<file path="src/rtl/spi_rx_pkg.sv">
// spi_rx_pkg: shared types and FIFO entry layout for the SPI receive slave
// Entry layout, LSB first: data[WORD_BITS], ch[CH_W], sof, eof, frag
package spi_rx_pkg;
   typedef enum logic {S_IDLE, S_RX} state_t;
   function automatic int ch_w(input int n);
      return (n > 1) ? $clog2(n) : 1;
   endfunction
   function automatic int off_ch(input int wb);
      return wb;
   endfunction
   function automatic int off_sof(input int wb, input int cw);
      return wb + cw;
   endfunction
   function automatic int off_eof(input int wb, input int cw);
      return wb + cw + 1;
   endfunction
   function automatic int off_frag(input int wb, input int cw);
      return wb + cw + 2;
   endfunction
   function automatic int entry_w(input int wb, input int cw);
      return wb + cw + 3;
   endfunction
endpackage

</file>
<file path="src/rtl/spi_rx_slave_mc_if.sv">
// spi_rx_slave_mc_if: received-word stream plus overrun status/clear
// master drives valid/data/tags/overrun, slave drives out_ready and ovr_clr
interface spi_rx_slave_mc_if #(
   parameter int WORD_BITS = 24,
   parameter int CH_W = 1
);
   logic                 out_valid;
   logic                 out_ready;
   logic [WORD_BITS-1:0] out_data;
   logic [CH_W-1:0]      out_ch;
   logic                 out_sof;
   logic                 out_eof;
   logic                 out_frag;
   logic                 overrun;
   logic                 ovr_clr;
   modport master (
      output out_valid, out_data, out_ch, out_sof, out_eof, out_frag, overrun,
      input  out_ready, ovr_clr
   );
   modport slave (
      input  out_valid, out_data, out_ch, out_sof, out_eof, out_frag, overrun,
      output out_ready, ovr_clr
   );
endinterface

</file>
<file path="src/rtl/sync_fifo.sv">
// sync_fifo: first-word-fall-through FIFO; a push while full is taken only if a pop happens too
// Ports: clk/rst, i_push/i_data write side, i_pop/o_data read side, o_empty/o_full flags
module sync_fifo #(
   parameter int WIDTH = 8,
   parameter int DEPTH = 4
) (
   input  logic             clk,
   input  logic             rst,
   input  logic             i_push,
   input  logic [WIDTH-1:0] i_data,
   input  logic             i_pop,
   output logic [WIDTH-1:0] o_data,
   output logic             o_empty,
   output logic             o_full
);
   localparam int AW = $clog2(DEPTH);
   logic [WIDTH-1:0] r_mem [DEPTH];
   logic [AW-1:0]    r_wr, r_rd;
   logic [AW:0]      r_cnt;
   logic             w_pop, w_push;
   assign o_empty = r_cnt == '0;
   assign o_full  = r_cnt == (AW+1)'(DEPTH);
   assign w_pop   = i_pop & ~o_empty;
   assign w_push  = i_push & (~o_full | w_pop);
   // Empty head reads as zero so the stream fields are 0 when nothing is valid
   assign o_data  = o_empty ? '0 : r_mem[r_rd];
   always_ff @(posedge clk) begin
      if (w_push) r_mem[r_wr] <= i_data;
   end
   always_ff @(posedge clk) begin
      if (rst) begin
         r_wr  <= '0;
         r_rd  <= '0;
         r_cnt <= '0;
      end else begin
         r_wr  <= r_wr + AW'(w_push);
         r_rd  <= r_rd + AW'(w_pop);
         r_cnt <= r_cnt + (AW+1)'(w_push) - (AW+1)'(w_pop);
      end
   end
endmodule

</file>
<file path="src/rtl/spi_rx_slave_mc.sv">
// spi_rx_slave_mc: multi-channel SPI mode-0 receive-only slave, words tagged with channel/frame position
// Ports: CLOCK_50/reset, asynchronous sck/mosi/ssel_n pins, bus = output stream with overrun flag/clear
module spi_rx_slave_mc
   import spi_rx_pkg::*;
#(
   parameter int NUM_CH = 2,
   parameter int WORD_BITS = 24,
   parameter int FIFO_DEPTH = 4
) (
   input  logic              CLOCK_50,
   input  logic              reset,
   input  logic              sck,
   input  logic              mosi,
   input  logic [NUM_CH-1:0] ssel_n,
   spi_rx_slave_mc_if.master bus
);
   localparam int CH_W   = ch_w(NUM_CH);
   localparam int CNT_W  = $clog2(WORD_BITS + 1);
   localparam int EW     = entry_w(WORD_BITS, CH_W);
   localparam int O_CH   = off_ch(WORD_BITS);
   localparam int O_SOF  = off_sof(WORD_BITS, CH_W);
   localparam int O_EOF  = off_eof(WORD_BITS, CH_W);
   localparam int O_FRAG = off_frag(WORD_BITS, CH_W);
   logic [2:0]              r_sck_s;
   logic [1:0]              r_mosi_s;
   logic [2:0][NUM_CH-1:0]  r_ss_s;
   logic [1:0]              r_rdy;
   logic [NUM_CH-1:0]       r_armed, w_fall, w_rise;
   state_t                  r_state, w_state_n;
   logic [CH_W-1:0]         r_ch, w_ch_n, w_sel;
   logic [CNT_W-1:0]        r_cnt, w_cnt_n;
   logic [WORD_BITS-1:0]    r_shift, w_shift_n;
   logic                    r_first, w_first_n, r_eof_pend, w_eof_pend_n;
   logic                    r_push, w_push, r_ovr;
   logic                    w_sck_rise, w_desel, w_full, w_empty, w_pop;
   logic [EW-1:0]           r_entry, w_entry, w_head;
   assign w_sck_rise = r_sck_s[1] & ~r_sck_s[2];
   assign w_fall     = ~r_ss_s[1] & r_ss_s[2] & r_armed;
   assign w_rise     = r_ss_s[1] & ~r_ss_s[2];
   assign w_desel    = w_rise[r_ch];
   assign w_pop      = ~w_empty & bus.out_ready;
   always_comb begin
      w_sel = '0;
      for (int i = NUM_CH - 1; i >= 0; i--) if (w_fall[i]) w_sel = CH_W'(i);
   end
   always_comb begin
      w_state_n    = r_state;
      w_ch_n       = r_ch;
      w_cnt_n      = r_cnt;
      w_shift_n    = r_shift;
      w_first_n    = r_first;
      w_eof_pend_n = 1'b0;
      w_push       = 1'b0;
      w_entry      = '0;
      // Deferred EOF only ever lands in the first IDLE cycle, where no word can complete
      if (r_eof_pend) begin
         w_push               = 1'b1;
         w_entry[O_CH+:CH_W]  = r_ch;
         w_entry[O_EOF]       = 1'b1;
      end
      if (r_state == S_IDLE) begin
         if (|w_fall) begin
            w_state_n = S_RX;
            w_ch_n    = w_sel;
            w_cnt_n   = '0;
            w_first_n = 1'b1;
         end
      end else begin
         if (w_sck_rise) begin
            w_shift_n = {r_shift[WORD_BITS-2:0], r_mosi_s[1]};
            w_cnt_n   = r_cnt + CNT_W'(1);
            if (w_cnt_n == CNT_W'(WORD_BITS)) begin
               w_push                     = 1'b1;
               w_entry[WORD_BITS-1:0]     = w_shift_n;
               w_entry[O_CH+:CH_W]        = r_ch;
               w_entry[O_SOF]             = r_first;
               w_cnt_n                    = '0;
               w_first_n                  = 1'b0;
            end
         end
         if (w_desel) begin
            w_state_n = S_IDLE;
            if (w_push) w_eof_pend_n = 1'b1;
            else begin
               w_push               = 1'b1;
               w_entry[O_CH+:CH_W]  = r_ch;
               w_entry[O_EOF]       = 1'b1;
               w_entry[O_FRAG]      = w_cnt_n != '0;
            end
         end
      end
   end
   always_ff @(posedge CLOCK_50) begin
      if (reset) begin
         r_sck_s    <= '0;
         r_mosi_s   <= '0;
         r_ss_s     <= '1;
         r_rdy      <= '0;
         r_armed    <= '0;
         r_state    <= S_IDLE;
         r_ch       <= '0;
         r_cnt      <= '0;
         r_shift    <= '0;
         r_first    <= 1'b0;
         r_eof_pend <= 1'b0;
         r_push     <= 1'b0;
         r_entry    <= '0;
         r_ovr      <= 1'b0;
      end else begin
         r_sck_s    <= {r_sck_s[1:0], sck};
         r_mosi_s   <= {r_mosi_s[0], mosi};
         r_ss_s     <= {r_ss_s[1:0], ssel_n};
         // Arming waits until the synchroniser holds a real pin sample, not its reset value
         r_rdy      <= {r_rdy[0], 1'b1};
         r_armed    <= r_armed | ({NUM_CH{r_rdy[1]}} & r_ss_s[1]);
         r_state    <= w_state_n;
         r_ch       <= w_ch_n;
         r_cnt      <= w_cnt_n;
         r_shift    <= w_shift_n;
         r_first    <= w_first_n;
         r_eof_pend <= w_eof_pend_n;
         r_push     <= w_push;
         r_entry    <= w_entry;
         r_ovr      <= (r_push & w_full & ~w_pop) | (r_ovr & ~bus.ovr_clr);
      end
   end
   sync_fifo #(.WIDTH(EW), .DEPTH(FIFO_DEPTH)) u_fifo (
      .clk     (CLOCK_50),
      .rst     (reset),
      .i_push  (r_push),
      .i_data  (r_entry),
      .i_pop   (w_pop),
      .o_data  (w_head),
      .o_empty (w_empty),
      .o_full  (w_full)
   );
   assign bus.out_valid = ~w_empty;
   assign bus.out_data  = w_head[WORD_BITS-1:0];
   assign bus.out_ch    = w_head[O_CH+:CH_W];
   assign bus.out_sof   = w_head[O_SOF];
   assign bus.out_eof   = w_head[O_EOF];
   assign bus.out_frag  = w_head[O_FRAG];
   assign bus.overrun   = r_ovr;
endmodule

</file>
<file path="src/flat_wrapper.sv">
// flat-port wrapper written by rule: the top's interface ports become plain ports
module spi_rx_slave_mc_flat import spi_rx_pkg::*;
#(
   parameter int NUM_CH = 2,
   parameter int WORD_BITS = 24,
   parameter int FIFO_DEPTH = 4
)
  (CLOCK_50, reset, sck, mosi, ssel_n, bus_out_valid, bus_out_data, bus_out_ch, bus_out_sof, bus_out_eof, bus_out_frag, bus_overrun, bus_out_ready, bus_ovr_clr);
  spi_rx_slave_mc_if #(.WORD_BITS(WORD_BITS), .CH_W(1)) bus_i ();
  input  logic CLOCK_50;
  input  logic reset;
  input  logic sck;
  input  logic mosi;
  input  logic [NUM_CH-1:0] ssel_n;
  output wire logic [$bits(bus_i.out_valid)-1:0] bus_out_valid;
  output wire logic [$bits(bus_i.out_data)-1:0] bus_out_data;
  output wire logic [$bits(bus_i.out_ch)-1:0] bus_out_ch;
  output wire logic [$bits(bus_i.out_sof)-1:0] bus_out_sof;
  output wire logic [$bits(bus_i.out_eof)-1:0] bus_out_eof;
  output wire logic [$bits(bus_i.out_frag)-1:0] bus_out_frag;
  output wire logic [$bits(bus_i.overrun)-1:0] bus_overrun;
  input wire logic [$bits(bus_i.out_ready)-1:0] bus_out_ready;
  input wire logic [$bits(bus_i.ovr_clr)-1:0] bus_ovr_clr;
  assign bus_out_valid = bus_i.out_valid;
  assign bus_out_data = bus_i.out_data;
  assign bus_out_ch = bus_i.out_ch;
  assign bus_out_sof = bus_i.out_sof;
  assign bus_out_eof = bus_i.out_eof;
  assign bus_out_frag = bus_i.out_frag;
  assign bus_overrun = bus_i.overrun;
  assign bus_i.out_ready = bus_out_ready;
  assign bus_i.ovr_clr = bus_ovr_clr;
  spi_rx_slave_mc #(.NUM_CH(NUM_CH), .WORD_BITS(WORD_BITS), .FIFO_DEPTH(FIFO_DEPTH)) u_core (.CLOCK_50(CLOCK_50), .reset(reset), .sck(sck), .mosi(mosi), .ssel_n(ssel_n), .bus(bus_i));
endmodule
</file>
<file path="config.mk">
export PLATFORM = ihp-sg13g2
export DESIGN_NAME = spi_rx_slave_mc_flat
export DESIGN_NICKNAME = d
export VERILOG_FILES = /design/src/rtl/spi_rx_pkg.sv /design/src/rtl/spi_rx_slave_mc_if.sv /design/src/rtl/sync_fifo.sv /design/src/rtl/spi_rx_slave_mc.sv /design/src/flat_wrapper.sv
export SDC_FILE = /design/constraint.sdc
export NUM_CORES = 1
export LEC_CHECK = 0
export BUFFER_PORTS_ARGS = -buffer_cell sg13g2_buf_2
export CORE_ASPECT_RATIO = 0.6
export CORE_MARGIN = 20
export CORE_UTILIZATION = 50
export CTS_CLUSTER_SIZE = 7
export DETAILED_ROUTE_END_ITERATION = 10
export PLACE_DENSITY = 0.77
export SYNTH_ARGS = -nofsm -noshare
export SYNTH_HDL_FRONTEND = slang
export SYNTH_SLANG_ARGS = --single-unit
</file>
<file path="constraint.sdc">
create_clock -name CLOCK_50 -period 2.3 [get_ports CLOCK_50]
set_clock_uncertainty 0.15 [all_clocks]
set_input_delay 0.345 -clock CLOCK_50 [delete_from_list [all_inputs] [get_ports CLOCK_50]]
set_output_delay 0.345 -clock CLOCK_50 [all_outputs]
set_load 0.02 [all_outputs]
</file>
# Yosys cells after proc, flatten, opt, wreduce, memory -nomap -nowiden
# Memories as Yosys holds them, arrays and structs flattened. A register that Yosys moved wholly into a read port is not among the register bits.
# Index checks and enable logic that the tools add are counted.
# totals
regBits	84
mem_bits_rw	112
inputBits	8
output_inout_bits	30
word_cells	104
mem_count	1
# mem_list
memory	depth	width	read_ports	rd_ports_with_merged_regs	write_ports	line	source
u_core.u_fifo.r_mem	4	28	1	1	1	sync_fifo.sv:17	logic [WIDTH-1:0] r_mem [DEPTH];
# classes
n_addsub	5
order_cmp	1
n_eq_ne	4
mux	36
bitwise_logic	25
reduce_logical	10
# op_table
op	count
two-way mux 26 bit	2
two-way mux 28 bit	1
two-way mux 27 bit	1
two-way mux 1 bit	26
two-way mux 5 bit	5
NOT 1 bit	9
AND 2 bit	4
OR reduction 4 bit	2
AND 1 bit	7
adder 5 x 1 -> 5 bit (second input constant)	1
== test 5 bit (second input constant)	1
nonzero test 5 bit	1
adder 2 x 1 -> 2 bit	2
inequality test 2 bit (second input constant)	2
NOT 2 bit	2
AND reduction 2 bit	2
adder 3 x 1 -> 3 bit	1
== test 3 bit (second input constant)	1
zero test 3 bit	1
AND reduction 3 bit	1
OR reduction 3 bit	1
subtractor 3 x 1 -> 3 bit	1
< comparator 1 x 2 -> 1 bit (second input constant)	1
two-way mux 2 bit	1
other kinds (4)	5

# Logic depth before layout (Yosys ltp)
# Gate-level depths: netlist of the first run.
# depth
depth_word	8
depth_mapped	8
depth_no_buf	4

# Cells and area by module
# A second synthesis of the first run with hierarchy kept.
# unflattened
hier_cells	635
area_unflattened_um2	15792.5
# modules_own_cells
mod	instances	cells_each	area_each_um2	seq_area_each_um2
sync_fifo	1	360	10280.4	5829.7
spi_rx_slave_mc	1	275	5512.1	3772.1

# Worst setup path after synthesis of the first run
# OpenSTA, ideal clock, no wires.
# synth_timing
path_kind	in2reg
startpoint	input bus_out_ready
endpoint	memory u_core.u_fifo.r_mem[0][0] in the netlist's numbering
setup_time_ns	0.122
arrival_time_ns	1.139
required_time_ns	2.028
setup_slack_ns	0.889
path_stages	8
path_buffers	4
cell_sequence	buf_8 or2_1 o21ai_1 buf_4 nand3b_1 buf_8 buf_16 mux2_1
# synth_via
elab_chain_cells	6
# synth_lines
element	line	source
start: declaration	flat_wrapper.sv:22	input wire logic [$bits(bus_i.out_ready)-1:0] bus_out_ready;
AND 1 bit	spi_rx_slave_mc.sv:41	assign w_pop = ~w_empty & bus.out_ready;
AND 1 bit	sync_fifo.sv:23	assign w_pop = i_pop & ~o_empty;
bitwise OR 1 bit	sync_fifo.sv:24	assign w_push = i_push & (~o_full | w_pop);
AND 1 bit	sync_fifo.sv:24	
two-way mux 1 bit	sync_fifo.sv:28	if (w_push) r_mem[r_wr] <= i_data;
two-way mux 1 bit (not written as such)	sync_fifo.sv:28	
end: declaration	sync_fifo.sv:17	
# Every way passes these cells.

==> impl_metrics.csv, run 1 <==
group,metric,value,unit
outcome,status,"finished with violations",
outcome,violations,"max-fanout violations",
floorplanning,dieHeight,177,µm
critical_path,critPathMaxFanout,8,
synth,ys_seq_area_share,61.5,%
critical_path,startpoint,"u_core.u_fifo.r_rd[0]$_SDFF_PP0_",
placement,dpl.hpwl,16100,µm
clocking,clk_pin_slew,0.03,ns
pwr,p_leak,831,nW
drt,wl_per_cell,23.8,µm
floorplanning,fp.dieW,268,µm
timing,hold_viol,0,
timing,setup_viol,0,
placement,placed_cells,868,
timing,drv_fanout,1,
synth,netlist.area_leader.share,61.5,%
synth,syn_area_per_cell,24.7,µm²
critical_path,cp.arrival,1.55,ns
synth,ys_ff_latch,196,
clocking,post-cts-setup-buffers,0,
global_routing,grt_max_degree,17,
timing,fmax,488,MHz
clocking,clk_latency,0.37,ns
synth,synth_cell_type_count,35,
layout,nNetsFinal,931,
critical_path,required,1.80,ns
drt,first_pass_iters,4,
pwr,pwr-share-comb,1.1,%
worst_hold_path,hold_start,"bus_ovr_clr",
floorplanning,start_util,51.9,%
pwr,p_sw_share,14.0,%
synth,ys_warn_count,1,
drt,antenna_left,0,
drt,dr_total_vias,4987,
layout,finalNonFillerCells,925,
clocking,htreeDepth,5,
timing,slew_headroom,83.9,%
drt,wl,22100,µm
floorplanning,core,30100,µm²
clocking,cts_hold_buf,4,
clocking,cts_tree,"built",
synth,netlist_top_cells_area,"dfrbpq_1 61%, mux2_1 13%, mux4_1 6.8%",
global_routing,grt.overflow.total,0,
pwr,p_clk_share,39.6,%
critical_path,cp-start-kind,"register",
timing,drv_slew,0,
pwr,seqPwrFrac,59.3,%
floorplanning,die-area,47400,µm²
critical_path,critical_path_class,"register to primary output",
synth,netlist_instances,632,
timing,hold-worst-slack,0.0794,ns
pwr,p_switching,1.09,mW
critical_path,rr_startpoint,"u_core.u_fifo.r_cnt[0]$_SDFF_PP0_",
critical_path,r2r_setup_slack,0.57,ns
pwr,ir_drop,9.95,mV
drt,drt_iter0_drc,154,
floorplanning,rows,35,
global_routing,grt_pass1_vias,5595,
clocking,numCtsBuffers,49,
global_routing,grt_pass1_wl,36000,µm
timing,fin_crit,2.05,ns
drt,drcViolationCount,0,
clocking,clock_sinks,196,
drt,routed_via_density,5.39,
timing,worst_pin_slew,0.404,ns
clocking,post_cts_resized,0,
worst_hold_path,min_path_type,"input port to register",
global_routing,grtUsageTotal,6.41,%
timing,rsz0062_at_grt,"no",
flow_run,maxCapViolCount,0,
floorplanning,top_level_ports,38,
pwr,intPower,6.71,mW
timing,fin_tns_setup,0,ns
layout,antenna_cells,0,
layout,areaGrowthSynthToFinish,19.7,%
synth,synth_area,15600,µm²
timing,period_share,89.1,%
synth,yosysTopAreaCell,"dfrbpq_1",
clocking,clock_path_buffers,3,
pwr,power-per-cell-area,418,nW/µm²
floorplanning,tapCellCount,0,
global_routing,antenna_found_initial,0,
clocking,root_buffer,"buf_8",
layout,drive_gt1_share,11.4,%
critical_path,endpoint_kind,"primary output",
placement,portBuffers,37,
placement,place_congestion,0.469,
cell usage in the layout, fill, tap and decap left out, types with 4 or more instances in the layout:
cell type,netlist,layout
a21oi_1,37,37
dlygate4sd3_1,0,4
nand3_1,5,5
nand2_1,52,52
or2_1,7,7
tiehi,1,196
buf_16,2,16
buf_1,18,36
dfrbpq_1,196,196
buf_2,7,46
buf_8,15,34
mux2_1,112,112
nor2_1,16,16
nor2b_1,14,14
nand2b_1,7,7
inv_1,8,12
mux4_1,28,28
nor3_1,5,5
nor4_1,6,6
o21ai_1,10,10
and2_1,58,58
path summary, 6_finish.rpt:
path | to | depth (start not counted)
worst max register to register | u_core.u_fifo.r_mem[0][8]$_DFFE_PP_ | 6
worst min-delay path | u_core.bus.overrun$_SDFF_PP0_ | 4
worst min register to register | u_core.r_mosi_s[1]$_SDFF_PP0_ | 1
worst max-delay path | bus_out_data[14] | 4
power groups by stage:
stage                     Combinational, mW  Sequential [mW]  Clock (mW)
after floorplan                      0.0632             4.67           0
after global placement               0.0720             4.67           0
after detailed placement             0.0732             4.67           0
after CTS                            0.0774             4.63        3.12
after global routing                 0.0974             4.63        3.26
final                                0.0838             4.63        3.09
cells in the mapped netlist:
cell      instances
a21o_1            1
a21oi_1          37
a221oi_1          2
a22oi_1           3
and2_1           58
and3_1            2
and4_1            1
buf_1            18
buf_16            2
buf_2             7
buf_4             3
buf_8            15
dfrbpq_1        196
inv_1             8
inv_2             1
mux2_1          112
mux4_1           28
nand2_1          52
nand2b_1          7
nand2b_2          1
nand3_1           5
nand3b_1          3
nor2_1           16
nor2_2            2
nor2b_1          14
nor3_1            5
nor3_2            2
nor4_1            6
o21ai_1          10
or2_1             7
or3_1             2
or4_1             1
tiehi             1
xnor2_1           1
xor2_1            3
area by class of cell:
class	count	area (µm²)
Clock buffer	49	1500
Clock inverter	4	21.8
Fill cell	1417	11400
Inverter	9	50.8
Multi-Input combinational cell	381	5270
Sequential cell	196	9600
Tie cell	196	1420
Timing Repair Buffer	90	811
metrics by stage:
stage | setup WS (ns) | power [mW] | util (%) | instance area (µm²)
finish | 0.251 | 7.81 | 62.1 | 18700
CTS | 0.205 | 7.83 | 62.1 | 18700
global placement | 0.429 | 4.74 | 56.8 | 17100
detailed placement | 0.399 | 4.74 | 56.8 | 17100
global route | 0.137 | 7.99 | 62.1 | 18700
floorplan | 0.889 | 4.73 | - | 17000
state kept, by name (all words and copies together), names as in the netlist, 2 cells and up:
name	flops
u_core.r_armed	2
u_core.r_cnt	5
u_core.r_entry	28
u_core.r_mosi_s	2
u_core.r_rdy	2
u_core.r_sck_s	3
u_core.r_shift	23
u_core.r_ss_s	6
u_core.u_fifo.r_cnt	3
u_core.u_fifo.r_mem	112
u_core.u_fifo.r_rd	2
u_core.u_fifo.r_wr	2
critical path: stages (launching register included):
cell and delay [ns]:
dfrbpq_1 0.41, buf_2 0.30, mux4_1 0.30, and2_1 0.09
buf_2 0.09
metal layers:
layer | vias to the layer above | GRT usage [%] | wire length (µm)
Metal1 | 2768 | - | -
Metal2 | 2179 | 14.1 | 11000
Metal3 | 40 | 11.7 | 10800
Metal4 | 0 | 0.0926 | 243
Metal5 | - | 0 | 0
logic make-up after synthesis:
kind of cell / count (synthesis) / synth area share (%)
flip-flops: 196 / 61.5
AND/OR/NAND/NOR: 184 / 10.4
buffers and inverters: 54 / 4.69
multiplexers: 140 / 19.8
AO/OA/AOI/OAI: 53 / 3.21
other: 1 / 0.0465
XOR/XNOR: 4 / 0.372
(Power assumes the default switching activity.)
==> inputs of run 2 (changes only) <==
- ABC_AREA: not set -> 1
==> run 2 against run 1 <==
Against the previous run: the run still ends with max-fanout violations unresolved; global-route usage rose by 1.2 points; utilization grew 1.6 points; combinational power rose to 9.6 times the previous value; critical path depth grew 3; synthesized cell count grew 49%; clock power is essentially flat; flip-flop and latch count unchanged; die area increased by 1.3%; fmax shrank 3.3%; sequential power rose by 1%; area after synthesis increased by 1.6%; critical endpoint is now bus_out_data[18].
==> impl_metrics.csv, run 2 <==
group,metric,value,unit
critical_path,critPathSlowestCell,"dfrbpq_1",
floorplanning,start_util,52.3,%
synth,netlist.area_leader.share,60.5,%
layout,fillers,1523,
clocking,htreeDepth,5,
critical_path,critical_path_class,"register to primary output",
synth,synth_simple_gate_area_share,16.4,%
synth,synth_top_flop_cell,"dfrbpq_1",
pwr,finalPower,8.59,mW
critical_path,endpoint_kind,"primary output",
clocking,cts_tree,"built",
critical_path,critPathMaxFanout,8,
drt,first_pass_iters,4,
pwr,ir_drop,10.9,mV
layout,finalNonFillerCells,1266,
layout,drive_gt1_share,9.72,%
floorplanning,dieHeight,178,µm
clocking,numCtsBuffers,49,
layout,antenna_cells,0,
drt,routed_via_density,5.32,
synth,synthXorXnorAreaFrac,0.183,%
timing,setup_viol,0,
drt,drt_iter0_drc,280,
timing,fin_tns_setup,0,ns
global_routing,grtUsageTotal,7.60,%
global_routing,grt_pass1_vias,7056,
placement,dpl.hpwl,19800,µm
timing,fin_crit,2.12,ns
timing,period_share,92.2,%
clocking,clk_latency,0.37,ns
critical_path,cp_common_cell,"buf_1",
critical_path,crit_chain,"inv_1, buf_1, buf_1, nand2b_1, nand3_1, a21oi_1, buf_2",
synth,ys_warn_count,1,
synth,synth_cell_type_count,26,
synth,synth_compound_area_share,15.2,%
synth,synth_area,15900,µm²
critical_path,required,1.80,ns
critical_path,cp.arrival,1.62,ns
global_routing,antenna_found_initial,0,
global_routing,grt_pass1_wl,43700,µm
flow_run,maxCapViolCount,0,
floorplanning,fp.dieW,270,µm
layout,reg_top3,"u_core.u_fifo.r_mem (112), u_core.r_entry (28), u_core.r_shift (23)",
synth,ys_ff_latch,196,
global_routing,grt.overflow.total,0,
floorplanning,rows,35,
synth,netlist_instances,941,
worst_hold_path,min_path_type,"input port to register",
placement,placed_cells,1208,
outcome,status,"finished with violations",
clocking,root_buffer,"buf_8",
synth,netlist_top_cells_area,"dfrbpq_1 61%, o21ai_1 9.5%, nand2_1 6.2%",
drt,drcViolationCount,0,
placement,portBuffers,37,
critical_path,slowest_delay,0.28,ns
global_routing,grt_max_degree,17,
timing,drv_slew,0,
layout,final_cell_mix,"196 x dfrbpq_1, 196 x tiehi, 166 x o21ai_1",
clocking,clock_path_buffers,3,
timing,drv_fanout,1,
outcome,violations,"max-fanout violations",
drt,wl_per_cell,21.4,µm
pwr,p_leak,795,nW
placement,place_congestion,0.469,
synth,synth_comb_area_leader,"simple AND/OR/NAND/NOR gates",
timing,fmax,472,MHz
synth,muxShareOfSynthArea,0,%
floorplanning,core,30400,µm²
critical_path,cp-start-kind,"register",
floorplanning,top_level_ports,38,
layout,largest_reg_flops,112,
clocking,cts_hold_buf,5,
layout,regMostFlops,"u_core.u_fifo.r_mem",
synth,synth_most_common_cell,"dfrbpq_1",
drt,antenna_left,0,
critical_path,path_buf_inv,4,
clocking,post_cts_resized,0,
synth,syn_area_per_cell,16.9,µm²
clocking,clk_pin_slew,0.03,ns
pwr,power-per-cell-area,444,nW/µm²
critical_path,critPathTopFamily,"buffers and inverters",
floorplanning,die-area,48100,µm²
drt,dr_total_vias,6729,
floorplanning,tapCellCount,0,
drt,wl,27100,µm
synth,ys_seq_area_share,60.5,%
layout,areaGrowthSynthToFinish,21.8,%
clocking,clock_sinks,196,
clocking,post-cts-setup-buffers,0,
timing,slew_headroom,86.5,%
synth,netlist_top_cells_count,"196 x dfrbpq_1, 166 x o21ai_1, 136 x nand2_1",
timing,worst_pin_slew,0.338,ns
timing,hold_viol,0,
timing,rsz0062_at_grt,"no",
synth,yosysTopAreaCell,"dfrbpq_1",
layout,multiInputGateArea,5060,µm²
layout,nNetsFinal,1272,
layout,regArea,9600,µm²
## run 2: cell types whose count changed after synthesis, moves of 28 or more
cell	delta
a21oi_1	+62
and2_1	-58
inv_1	+92
mux2_1	-112
mux4_1	-28
nand2_1	+84
nand2b_1	+60
nand3_1	+32
o21ai_1	+156
## run 2: path summary, 6_finish.rpt
path,from,end,slack [ns],depth (start not counted)
setup / recovery,u_core.u_fifo.r_rd[0]$_SDFF_PP0_,bus_out_data[18],0.18,7
hold / removal,bus_ovr_clr,u_core.bus.overrun$_SDFF_PP0_,0.03,3
setup reg to reg,u_core.u_fifo.r_cnt[1]$_SDFF_PP0_,u_core.u_fifo.r_mem[1][10]$_DFFE_PP_,0.58,10
hold reg to reg,u_core.r_sck_s[0]$_SDFF_PP0_,u_core.r_sck_s[1]$_SDFF_PP0_,0.11,1
## run 2: metrics by stage
step / hold WS (ns) / util (%) / setup WS [ns] / cell area, µm²
finish: 0.0288 / 63.7 / 0.180 / 19300
global route: 0.0180 / 63.7 / 0.0140 / 19300
CTS: 0.00950 / 63.7 / 0.145 / 19300
detailed placement: 0.102 / 58.4 / 0.430 / 17700
global placement: 0.0979 / 58.4 / 0.578 / 17700
floorplan: 0.0964 / - / 0.936 / 17300
## run 2: layout make-up
type | count | area share (%)
flip-flops and latches | 196 | 49.7
multi-input cells | 580 | 26.2
clock buffers | 49 | 7.78
tie cells | 196 | 7.36
repair buffers | 138 | 5.93
inverters | 103 | 2.97
clock inverters | 4 | 0.113
## run 2: kinds of logic (layout without fill, tap and decap cells)
group	Yosys count	count (layout)
simple gates	312	312
compound gates	266	266
buf+inv	164	294
xor+xnor	2	2
flops	196	196
other cells	1	196
## run 2: worst min-delay path: stages
cell and delay (ns):
buf_2 0.05, nand2b_1 0.06, a21oi_1 0.05
## run 2: layer usage
metal / global-route usage [%] / routed length (µm)
Metal5: 0 / 2
Metal4: 0.0919 / 554
Metal3: 12.4 / 12200
Metal2: 18.7 / 14300
## run 2: where the power goes
part / internal, mW / switching, mW
combinational: 0.253 / 0.551
sequential: 4.66 / 0.0247
clock: 2.07 / 1.03
total: 6.98 / 1.61
==> inputs of run 3 (changes only) <==
- REMOVE_ABC_BUFFERS: not set -> 1
==> run 3 against run 2 <==
Against the previous run: sequential power hardly changed; global-route usage is 0.13 points lower; the flow still finishes with violations (max-fanout violations); design area is 0.26% lower; fmax is 5.8% higher; highest routed layer unchanged; flip-flop and latch count stayed put; worst setup slack better by 0.12 ns; clock-buffer cell count stayed put; die area stayed put; non-clock buffer count is 8 lower.
==> impl_metrics.csv, run 3 (synthesized netlist as in run 2, its figures left out) <==
group,metric,value,unit
global_routing,antenna_found_initial,0,
pwr,p_clk_share,36.1,%
placement,placed_cells,1200,
global_routing,grt.busiest_layer,"Metal2",
critical_path,cp.arrival,1.51,ns
clocking,post_cts_resized,0,
pwr,seqPwrFrac,54.5,%
pwr,ir_drop,9.03,mV
outcome,status,"finished with violations",
floorplanning,fp.dieW,270,µm
worst_hold_path,holdPathEnd,"u_core.bus.overrun$_SDFF_PP0_",
drt,drcViolationCount,0,
critical_path,path_buf_inv,4,
layout,areaGrowthSynthToFinish,21.5,%
critical_path,rr_startpoint,"u_core.r_sck_s[1]$_SDFF_PP0_",
timing,hold_viol,0,
global_routing,grtUsageTotal,7.47,%
layout,regArea,9600,µm²
drt,drt_iter0_drc,234,
layout,multiInputGateArea,5060,µm²
drt,antenna_left,0,
placement,place_congestion,0.466,
timing,hold-worst-slack,0.0325,ns
layout,reg_top3,"u_core.u_fifo.r_mem (112), u_core.r_entry (28), u_core.r_shift (23)",
pwr,p_switching,1.59,mW
drt,first_pass_iters,5,
pwr,power-per-cell-area,445,nW/µm²
clocking,root_buffer,"buf_8",
drt,dr_total_vias,6594,
global_routing,grt_pass1_wl,42700,µm
timing,drv_slew,0,
clocking,clock_path_buffers,3,
clocking,clock_sinks,196,
clocking,htreeDepth,5,
clocking,cts_tree,"built",
pwr,p_sw_share,18.5,%
clocking,numCtsBuffers,49,
floorplanning,rows,35,
global_routing,grt.overflow.total,0,
global_routing,grt_pass1_vias,6798,
global_routing,grt_use_metal4,0,%
timing,fmax,499,MHz
clocking,clk_latency,0.37,ns
critical_path,critPathSlowestCell,"buf_1",
critical_path,r2r_cells,11,
floorplanning,top_level_ports,38,
clocking,post-cts-setup-buffers,0,
layout,finalNonFillerCells,1258,
critical_path,r2r_end,"u_core.r_entry[1]$_SDFF_PP0_",
timing,slew_headroom,78.1,%
layout,largest_reg_flops,112,
timing,rsz0062_at_grt,"no",
timing,period_share,87.1,%
floorplanning,core,30400,µm²
critical_path,cp_common_cell,"buf_1",
pwr,intPower,6.99,mW
timing,fin_tns_setup,0,ns
worst_hold_path,min_path_type,"input port to register",
layout,nNetsFinal,1264,
pwr,pwr-share-comb,9.4,%
global_routing,grt_max_degree,17,
critical_path,slowest_delay,0.24,ns
layout,drive_gt1_share,10.7,%
critical_path,critical_path_class,"register to primary output",
worst_hold_path,hold_start,"bus_ovr_clr",
drt,wl_per_cell,21.0,µm
critical_path,required,1.80,ns
global_routing,grtUsagemetal2,17.1,%
clocking,clk_pin_slew,0.03,ns
worst_hold_path,whs_path_depth,3,
floorplanning,dieHeight,178,µm
timing,worst_pin_slew,0.548,ns
floorplanning,tapCellCount,0,
layout,final_cell_mix,"196 x dfrbpq_1, 196 x tiehi, 166 x o21ai_1",
global_routing,use_metal3,13.2,%
floorplanning,start_util,52.3,%
critical_path,critPathMaxFanout,8,
placement,portBuffers,37,
critical_path,r2r_setup_slack,0.58,ns
critical_path,critPathTopFamily,"buffers and inverters",
layout,antenna_cells,0,
timing,fin_crit,2.00,ns
critical_path,crit_chain,"inv_1, buf_1, buf_1, nand3_1, a21oi_1, buf_2",
placement,dpl.hpwl,19800,µm
critical_path,cp-start-kind,"register",
floorplanning,die-area,48100,µm²
pwr,p_leak,796,nW
flow_run,maxCapViolCount,0,
timing,setup_viol,0,
timing,drv_fanout,1,
layout,regMostFlops,"u_core.u_fifo.r_mem",
drt,routed_via_density,5.24,
layout,fillers,1527,
drt,wl,26500,µm
critical_path,endpoint_kind,"primary output",
outcome,violations,"max-fanout violations",
[run 3: changes by cell type in the layout (fill, tap and decap cells not counted)]
cell	delta
buf_1	-20
buf_8	-1
buf_2	+13
[run 3: worst max path at each step]
stage	start	endpoint	slack (ns)	depth (start not counted)
2_1_floorplan	u_core.r_state$_SDFF_PP0_	u_core.r_shift[0]$_SDFFE_PP0P_	0.04	3
3_3_place_gp	bus_out_ready	u_core.u_fifo.r_mem[1][16]$_DFFE_PP_	0.64	9
3_5_place_dp	bus_out_ready	u_core.u_fifo.r_mem[1][16]$_DFFE_PP_	0.58	9
4_1_cts	u_core.u_fifo.r_rd[0]$_SDFF_PP0_	bus_out_data[18]	0.26	8
5_1_grt	u_core.u_fifo.r_rd[0]$_SDFF_PP0_	bus_out_data[18]	0.13	8
6_report	u_core.u_fifo.r_rd[1]$_SDFF_PP0_	bus_out_data[14]	0.30	6
[run 3: timing repair]
| action | CTS | global route |
|---|---|---|
| endpoints found under the setup margin | 0 | 0 |
| hold endpoints to repair | 5 | 0 |
| hold buffers | 5 | 0 |
[run 3: power by group through the flow]
stage                     clock network, mW  logic (mW)  registers (mW)
after global routing                   3.26       0.903            4.68
after detailed placement                  0       0.790            4.72
final                                  3.10       0.803            4.68
after global placement                    0       0.778            4.72
after floorplan                           0       0.463            4.73
after CTS                              3.12       0.803            4.68
[run 3: per-stage QoR]
stage                     total power, mW  instance area (µm²)  setup WS [ns]  util (%)
after global routing                 8.84                19300          0.131      63.5
after floorplan                      5.19                16700         0.0387         -
after detailed placement             5.51                17700          0.576      58.2
final                                8.58                19300          0.297      63.5
after global placement               5.50                17700          0.645      58.2
after CTS                            8.60                19300          0.258      63.5
[run 3: tightest hold or removal path, cell delays in order]
cell      delay (ns)
buf_2           0.05
nand2b_1        0.06
a21oi_1         0.05
[run 3: area by class of cell]
class / instances / share of cell area, %
Multi-Input combinational cell: 580 / 26.2
Sequential cell: 196 / 49.8
Tie cell: 196 / 7.38
Clock inverter: 4 / 0.113
Clock buffer: 49 / 7.80
Inverter: 103 / 2.97
Timing Repair Buffer: 130 / 5.69
[run 3: layer usage]
layer | wire, µm | vias up
Metal5 | 11 | -
Metal4 | 457 | 2
Metal3 | 12700 | 97
Metal2 | 13300 | 2854
Metal1 | - | 3641
